==> config.mk <==
export PLATFORM = ihp-sg13g2
export DESIGN_NAME = crtc_busarb
export DESIGN_NICKNAME = d
export VERILOG_FILES = /design/src/rtl/crtc_pkg.sv /design/src/rtl/sync2.sv /design/src/rtl/crtc_busarb.sv
export SDC_FILE = /design/constraint.sdc
export NUM_CORES = 1
export LEC_CHECK = 0
export BUFFER_PORTS_ARGS = -buffer_cell sg13g2_buf_2
export CAP_MARGIN = 10
export CORE_ASPECT_RATIO = 1.4
export CORE_MARGIN = 22
export CORE_UTILIZATION = 35
export CTS_BUF_LIST = sg13g2_buf_8
export DETAILED_ROUTE_END_ITERATION = 16
export PLACE_DENSITY = 0.68
export SYNTH_ARGS = -nofsm -noshare
export SYNTH_HDL_FRONTEND = slang
export SYNTH_SLANG_ARGS = --single-unit
==> constraint.sdc <==
create_clock -name clk -period 3.6 [get_ports clk]
set_clock_uncertainty 0.1 [all_clocks]
set_input_delay 1.08 -clock clk [delete_from_list [all_inputs] [get_ports clk]]
set_output_delay 1.08 -clock clk [all_outputs]
set_load 0.01 [all_outputs]
==> src/rtl/crtc_pkg.sv <==
// Shared constants for the CRTC/Z80 bus arbiter: FSM state codes, default
// timing parameters and counter widths.
package crtc_pkg;

  localparam int MIN_CPU_GAP_DEF = 16;
  localparam int ACK_TIMEOUT_DEF = 4095;

  localparam int TMO_W = 12;
  localparam int GAP_W = 16;

  typedef logic [2:0] state_t;

  localparam state_t ST_IDLE    = 3'd0;
  localparam state_t ST_REQ     = 3'd1;
  localparam state_t ST_GRANT   = 3'd2;
  localparam state_t ST_RELEASE = 3'd3;
  localparam state_t ST_HOLDOFF = 3'd4;

  typedef logic [TMO_W-1:0] tmo_cnt_t;
  typedef logic [GAP_W-1:0] gap_cnt_t;

  // The wait counter parks at all-ones instead of wrapping back to zero.
  function automatic tmo_cnt_t tmo_sat_inc(input tmo_cnt_t v);
    return (&v) ? v : v + tmo_cnt_t'(1);
  endfunction

endpackage

==> src/rtl/sync2.sv <==
// Two-flop synchroniser for asynchronous Z80 strobes; both flops reset to
// RESET_VAL so an idle-high strobe reads inactive straight out of reset.
module sync2 #(
  parameter logic RESET_VAL = 1'b1
) (
  input  logic clk,
  input  logic reset_n,
  input  logic d,
  output logic q
);

  logic meta;

  always_ff @(posedge clk or negedge reset_n) begin
    if (!reset_n) begin
      meta <= RESET_VAL;
      q    <= RESET_VAL;
    end else begin
      meta <= d;
      q    <= meta;
    end
  end

endmodule

==> src/rtl/crtc_busarb.sv <==
// Arbitrates the shared video RAM between the Z80 and CRTC row-fetch DMA,
// using the Z80 BUSRQ/BUSAK handshake.
//
//   state   | meaning
//   --------+----------------------------------------------------------
//   IDLE    | CPU owns the bus, waiting for a CRTC request
//   REQ     | BUSRQ asserted, waiting for BUSAK (cancel / timeout possible)
//   GRANT   | CRTC owns the bus, RAM address taken from crtc_adr
//   RELEASE | BUSRQ released, waiting for BUSAK to return high
//   HOLDOFF | guaranteed CPU window before the next CRTC request
module crtc_busarb
  import crtc_pkg::*;
#(
  parameter int MIN_CPU_GAP = MIN_CPU_GAP_DEF,
  parameter int ACK_TIMEOUT = ACK_TIMEOUT_DEF
) (
  input  logic        clk,
  input  logic        reset_n,
  input  logic        crtc_busreq,
  output logic        crtc_busack,
  input  logic [16:0] crtc_adr,
  output logic        cpu_busrq_n,
  input  logic        cpu_busak_n,
  input  logic [15:0] cpu_adr,
  input  logic        cpu_mreq_n,
  input  logic        cpu_wr_n,
  output logic [16:0] ram_adr,
  output logic        ram_we,
  output logic        dma_active,
  output logic        err_timeout
);

  state_t   state;
  state_t   state_next;
  tmo_cnt_t tmo_cnt;
  gap_cnt_t gap_cnt;
  logic     busak_s;
  logic     tmo_last;
  logic     gap_last;
  logic     timeout_hit;
  logic     in_grant;

  sync2 #(.RESET_VAL(1'b1)) u_sync_busak (
    .clk     (clk),
    .reset_n (reset_n),
    .d       (cpu_busak_n),
    .q       (busak_s)
  );

  // Extended by one bit so the "+1" never wraps and a zero parameter
  // still terminates after a single cycle.
  assign tmo_last = ({1'b0, tmo_cnt} + 13'd1) >= 13'(ACK_TIMEOUT);
  assign gap_last = ({1'b0, gap_cnt} + 17'd1) >= 17'(MIN_CPU_GAP);

  always_comb begin
    state_next  = state;
    timeout_hit = 1'b0;
    case (state)
      ST_IDLE: begin
        if (crtc_busreq) state_next = ST_REQ;
      end
      ST_REQ: begin
        // A cancel beats an acknowledge arriving in the same cycle.
        if (!crtc_busreq) begin
          state_next = ST_RELEASE;
        end else if (!busak_s) begin
          state_next = ST_GRANT;
        end else if (tmo_last) begin
          state_next  = ST_RELEASE;
          timeout_hit = 1'b1;
        end
      end
      ST_GRANT: begin
        if (!crtc_busreq) state_next = ST_RELEASE;
      end
      ST_RELEASE: begin
        if (busak_s) state_next = ST_HOLDOFF;
      end
      ST_HOLDOFF: begin
        if (gap_last) state_next = ST_IDLE;
      end
      default: state_next = ST_IDLE;
    endcase
  end

  always_ff @(posedge clk or negedge reset_n) begin
    if (!reset_n) begin
      state       <= ST_IDLE;
      cpu_busrq_n <= 1'b1;
      crtc_busack <= 1'b0;
      err_timeout <= 1'b0;
      tmo_cnt     <= '0;
      gap_cnt     <= '0;
    end else begin
      state       <= state_next;
      cpu_busrq_n <= !((state_next == ST_REQ) || (state_next == ST_GRANT));
      crtc_busack <= (state_next == ST_GRANT);
      if (timeout_hit) err_timeout <= 1'b1;

      if ((state != ST_REQ) && (state_next == ST_REQ)) begin
        tmo_cnt <= '0;
      end else if (state == ST_REQ) begin
        tmo_cnt <= tmo_sat_inc(tmo_cnt);
      end

      if ((state != ST_HOLDOFF) && (state_next == ST_HOLDOFF)) begin
        gap_cnt <= '0;
      end else if (state == ST_HOLDOFF) begin
        gap_cnt <= gap_cnt + gap_cnt_t'(1);
      end
    end
  end

  assign in_grant   = (state == ST_GRANT);
  assign dma_active = in_grant;

  // reset_n gates the write strobe so nothing lands in RAM while held in reset.
  assign ram_adr = in_grant ? crtc_adr : {1'b0, cpu_adr};
  assign ram_we  = reset_n & ~in_grant & ~cpu_mreq_n & ~cpu_wr_n;

endmodule
==> out/metrics.yaml, run 1 <==
sta:
  setup_viol: 0
  max_slew_margin_pct: 83.7
  finalHoldViolations: 0
  drv_fanout: 0
  hold_slack_ps: 92.9
  max_freq_mhz: 373
  fin_crit_sh_pct: 74.5
  rsz0062_at_grt: "no"
  worst_pin_slew_ps: 408
  tns_ps: 0
  slew_violations: 0
  final.min_clock_period_ps: 2680
critical_path:
  cp-startpoint: "reset_n"
  cp-end-kind: "primary output"
  r2r-start: "state[0]"
  critPathMaxFanout: 5
  worstReg2RegEnd: "gap_cnt[15]"
  start_kind: "input pin"
  crit_arrival_ps: 1500
  endpoint: "ram_we"
  crit_type: "in2out"
  ff2ff_setup_slack_ps: 2180
  reg2regPathDepth: 6
  crit_required_ps: 2420
final_layout:
  fin_area_sq_mm: 0.00465
  layout.cells.non_filler: 311
  final_util_pct: 43.5
  layout-drive-gt1-share_pct: 24.1
  area_delta_synth_final_pct: 21.3
  n_antenna_cell: 0
  nets: 348
synth:
  synth_top_cell_by_area: "dfrbpq_1"
  synth_top_area_share_pct: 46.0
  ys_types: 32
  seq_area_frac_synth_pct: 46.0
  synth_cells: 230
  synthTopCellsByCount: "dfrbpq_1 (36), mux2_1 (23), nor2_1 (17)"
  synth_ff_type: "dfrbpq_1"
  yosysMostFrequentCell: "dfrbpq_1"
  yosysWarnings: 1
  syn_nets: 269
  ys_ff_latch: 36
  syn_avg_cell_area_sq_um: 16.7
  synth_area_sq_mm: 0.00383
  synth_area_leaders: "dfrbpq_1 (46%), mux2_1 (11%), nand4_1 (3.7%)"
global_routing:
  groute.usage.overall_pct: 5.16
  overflow: 0
  grt_pass1_vias: 1980
  grt_max_degree: 9
  antenna_found_initial: 0
  grt_first_pass_wirelength_um: 12500
detailed_routing:
  antenna_left: 0
  drt-total-wl_um: 8190
  vias_per_cell: 6.33
  route.detailed.drc: 0
  wl_metal2_um: 4640
  dr.pass1.iters: 4
  wl_per_cell_um: 26.3
  wl_metal4_um: 188
  drt_iter0_drc: 139
  vias: 1969
  wl_metal3_um: 3350
floorplan:
  die_h_um: 168
  n_tap_cell: 0
  num_rows: 32
  core_sq_mm: 0.0107
  io_pins: 61
  start_util_pct: 35.9
  dieArea_sq_mm: 0.0222
  dieWidth_um: 132
clock_tree:
  clkTransAtPathRegs_ps: 20
  cts_buffer_depth: 2
  cts_htree_levels: 3
  cts_root_buf: "buf_8"
  cts.sinks: 36
  cts_tree: "done"
  cts-resized-gates: 0
  postCtsSetupRepairBufs: 0
  insertion_delay_ps: 170
  ctsHoldBuffers: 0
  cts_made_buffers: 9
placed_design:
  hpwl_um: 6520
  gp_congestion: 0.616
  portBuffers: 60
  placed_cells: 298
  place_area_sq_mm: 0.00441
job:
  drv_cap: 0
power_and_ir_drop:
  powerDensity_mw_per_mm2: 288
  p_leak_nw: 396
  vdd_ir_drop_max_uv: 2550
worst_hold_path:
  holdCritPathClass: "reg2reg"
run_status:
  status: "completed"
==> flip-flops by register name, summed over array words and instances, names as in the netlist <==
signal / flops
tmo_cnt: 12
cpu_busrq_n: 1
u_sync_busak.q: 1
err_timeout: 1
state: 3
gap_cnt: 16
crtc_busack: 1
u_sync_busak.meta: 1
==> metrics by stage <==
| stage | setup WS (ps) | power [mW] |
|---|---|---|
| floorplan | 1100 | 0.917 |
| global placement | 929 | 1.04 |
| detailed placement | 915 | 1.05 |
| CTS | 915 | 1.35 |
| global route | 887 | 1.40 |
| finish | 918 | 1.34 |
==> kinds of logic after synthesis <==
logic type / count (synthesis) / synth area share, %
AO/OA/AOI/OAI: 34 / 8.71
XOR/XNOR: 5 / 1.89
buffers and inverters: 18 / 3.46
flip-flops: 36 / 46.0
multiplexers: 23 / 10.9
AND/OR/NAND/NOR: 114 / 29.0
==> critical path: stages <==
cell	delay [ps]
buf_2	90
inv_1	40
nor4_1	160
buf_2	130
==> power breakdown <==
part | switching [mW] | internal [mW] | total, mW
clock | 0.108 | 0.186 | 0.295
sequential | 0.0395 | 0.620 | 0.660
combinational | 0.198 | 0.185 | 0.384
==> cell type report <==
type	instances	area, sq um
flip-flops and latches	36	1760
clock inverters	4	21.8
clock buffers	9	212
fillers	668	6040
multi-input cells	176	1940
inverters	12	67.1
repair buffers	74	646
==> worst min-delay path by stage <==
| stage | endpoint | cells past startpoint | startpoint | slack (ps) |
|---|---|---|---|---|
| after global routing | u_sync_busak.q | 0 | u_sync_busak.meta | 100 |
| after global placement | u_sync_busak.q | 0 | u_sync_busak.meta | 90 |
| after floorplan | u_sync_busak.q | 0 | u_sync_busak.meta | 80 |
| after detailed placement | u_sync_busak.q | 0 | u_sync_busak.meta | 90 |
| final | u_sync_busak.q | 0 | u_sync_busak.meta | 90 |
| after CTS | u_sync_busak.q | 0 | u_sync_busak.meta | 90 |
==> metal layers <==
metal | part of all wire, % | track usage (%)
Metal2 | 57 | 14.4
Metal3 | 41 | 7.14
Metal4 | 2.3 | 0
Metal5 | 0 | 0
==> placed cells by master, fill, tap and decap left out, types with 2 or more instances in the layout <==
cell type | netlist | final
or3_1 | 4 | 4
buf_8 | 1 | 9
inv_1 | 11 | 15
xor2_1 | 4 | 4
or2_1 | 2 | 2
nand3_1 | 15 | 15
nor2_1 | 17 | 17
buf_1 | 2 | 14
a22oi_1 | 2 | 2
o21ai_1 | 13 | 13
a21o_1 | 3 | 3
nor2_2 | 2 | 2
nand2b_1 | 6 | 6
nand4_1 | 13 | 13
buf_2 | 3 | 60
nor3_1 | 9 | 9
a221oi_1 | 2 | 2
nor4_1 | 11 | 11
a21oi_1 | 14 | 14
nor2b_1 | 4 | 4
nand3b_1 | 4 | 4
nand2_1 | 7 | 7
and2_1 | 12 | 12
and4_1 | 4 | 4
mux2_1 | 23 | 23
dfrbpq_1 | 36 | 36
Power figures use the tool's default switching activity.
==> run 2: changes to the inputs <==
--- a/config.mk
+++ b/config.mk
@@ -12,7 +12,7 @@
 export CORE_UTILIZATION = 35
 export CTS_BUF_LIST = sg13g2_buf_8
 export DETAILED_ROUTE_END_ITERATION = 16
-export PLACE_DENSITY = 0.68
+export PLACE_DENSITY = 0.7
 export SYNTH_ARGS = -nofsm -noshare
 export SYNTH_HDL_FRONTEND = slang
 export SYNTH_SLANG_ARGS = --single-unit
==> constraint.sdc (replaced) <==
create_clock -name clk -period 2.2 [get_ports clk]
set_clock_uncertainty 0.1 [all_clocks]
set_input_delay 0.66 -clock clk [delete_from_list [all_inputs] [get_ports clk]]
set_output_delay 0.66 -clock clk [all_outputs]
set_load 0.01 [all_outputs]
==> run 2 against run 1 <==
Effect of this change: combinational power is 63% higher; die area stayed put; register-to-register slack worse by 1300 ps; largest power group unchanged; flip-flop and latch count stayed put; worst setup slack worse by 800 ps; utilization stayed put; clock power is 63% higher; routed wire length is 0.83% higher; clock-buffer cell count stayed put; highest routed layer is now Metal5; sequential share of layout area stayed put; worst hold slack hardly changed.
==> out/metrics.yaml, run 2 (same netlist as run 1, synthesis figures left out) <==
run_status:
  status: "completed"  # unchanged
floorplan:
  core_sq_mm: 0.0107  # unchanged
  io_pins: 61  # unchanged
  die_h_um: 168  # unchanged
  dieWidth_um: 132  # unchanged
  start_util_pct: 35.9  # unchanged
  dieArea_sq_mm: 0.0222  # unchanged
  num_rows: 32  # unchanged
  n_tap_cell: 0  # unchanged
clock_tree:
  cts.sinks: 36  # unchanged
  ctsHoldBuffers: 0  # unchanged
  postCtsSetupRepairBufs: 0  # unchanged
  clkTransAtPathRegs_ps: 30  # was 20 ps
  cts_made_buffers: 9  # unchanged
  cts_tree: "done"  # unchanged
  insertion_delay_ps: 170  # about the same
  cts-resized-gates: 0  # unchanged
  cts_htree_levels: 3  # unchanged
  cts_root_buf: "buf_8"  # unchanged
  cts_buffer_depth: 2  # unchanged
detailed_routing:
  vias_per_cell: 6.36  # was 6.33
  dr.pass1.iters: 4  # unchanged
  antenna_left: 0  # unchanged
  wl_per_cell_um: 26.5  # was 26.3 um
  vias: 1978  # was 1969
  drt_iter0_drc: 101  # was 139
  drt-total-wl_um: 8250  # was 8190 um
  route.detailed.drc: 0  # unchanged
worst_hold_path:
  whs_path_depth: 0  # unchanged
  holdCritPathClass: "reg2reg"  # unchanged
  worstHoldStart: "u_sync_busak.meta"  # unchanged
  whs_endpoint: "u_sync_busak.q"  # unchanged
critical_path:
  crit_arrival_ps: 1320  # was 1500 ps
  start_kind: "flop"  # was input pin
  worstReg2RegEnd: "tmo_cnt[9]"  # was gap_cnt[15]
  critPathMaxFanout: 8  # was 5
  cp-end-kind: "primary output"  # unchanged
  crit_type: "reg2out"  # was in2out
  r2r-start: "state[0]"  # unchanged
  crit_required_ps: 1440  # was 2420 ps
  reg2regPathDepth: 5  # was 6
  ff2ff_setup_slack_ps: 840  # was 2180 ps
global_routing:
  grt_first_pass_wirelength_um: 12700  # was 12500 um
  antenna_found_initial: 0  # unchanged
  grt_max_degree: 9  # unchanged
  grt_pass1_vias: 1932  # was 1980
  groute.usage.overall_pct: 5.18  # was 5.16%
  overflow: 0  # unchanged
final_layout:
  area_delta_synth_final_pct: 21.3  # unchanged
  layout.cells.non_filler: 311  # unchanged
  nets: 348  # unchanged
  fin_area_sq_mm: 0.00465  # unchanged
  layout_common_cells: "buf_2 (60), dfrbpq_1 (36), mux2_1 (23)"  # unchanged
  regMostFlops: "gap_cnt"  # unchanged
  final_common_cell: "buf_2"  # unchanged
  final_util_pct: 43.5  # unchanged
  num-fill-cells: 652  # was 668
  largest_reg_flops: 16  # unchanged
  n_antenna_cell: 0  # unchanged
  reg_top3: "gap_cnt: 16 flops, tmo_cnt: 12 flops, state: 3 flops"  # unchanged
  layout-drive-gt1-share_pct: 24.1  # unchanged
sta:
  slew_violations: 0  # unchanged
  tns_ps: 0  # unchanged
  drv_fanout: 0  # unchanged
  fin_crit_sh_pct: 94.7
  hold_slack_ps: 93.1  # was 92.9 ps
  final.min_clock_period_ps: 2080
  finalHoldViolations: 0  # unchanged
  worst_pin_slew_ps: 332  # was 408 ps
  max_slew_margin_pct: 86.7  # was 83.7%
  setup_viol: 0  # unchanged
  rsz0062_at_grt: "no"  # unchanged
  fin_ws_ps: 116  # was 918 ps
  max_freq_mhz: 480
placed_design:
  place_area_sq_mm: 0.00441  # unchanged
  place_ws_ps: 301  # was 915 ps
  gp_congestion: 0.624  # was 0.616
  hpwl_um: 6740  # was 6520 um
  portBuffers: 60  # unchanged
  placed_cells: 298  # unchanged
power_and_ir_drop:
  vdd_ir_drop_max_uv: 1840  # was 2550 uV
  p_leak_nw: 400  # was 396 nW
  powerDensity_mw_per_mm2: 471  # was 288 mW/mm^2
  finalPower_mw: 2.19  # was 1.34 mW
job:
  drv_cap: 0  # unchanged
==> run 2: worst max path at each step <==
stage / to / cells after the start / startpoint / slack (ps)
floorplan: ram_adr[10] / 5 / state[1] / 470
global placement: ram_adr[8] / 5 / state[1] / 350
detailed placement: ram_adr[0] / 5 / state[1] / 300
CTS: ram_adr[0] / 5 / state[1] / 110
global route: ram_adr[0] / 5 / state[1] / 2
finish: ram_adr[0] / 5 / state[1] / 120
==> run 2: layout make-up <==
cell class                 count  area, sq um  share of cell area, %
timing repair buffer          74          646                   13.9
clock inverter                 4         21.8                  0.469
clock buffer                   9          212                   4.57
inverter                      12         67.1                   1.44
sequential                    36         1760                   38.0
multi-input combinational    176         1940                   41.7
==> run 2: report_power, final <==
group          switching, mW  internal [mW]  total, mW
logic                  0.324          0.301      0.625
registers             0.0670           1.01       1.08
clock network          0.175          0.305      0.480
total                  0.566           1.62       2.19
==> run 2: per-layer routing <==
metal | routed length, um | track usage, %
Metal2 | 4270 | 13.7
Metal3 | 3650 | 7.73
Metal4 | 328 | 0
Metal5 | 5 | 0
==> run 2: worst max-delay path, stage by stage, from the launching register on <==
cell and delay, ps:
dfrbpq_1 260, nor2b_1 150, and2_1 190, buf_1 240, mux2_1 220, buf_2 90
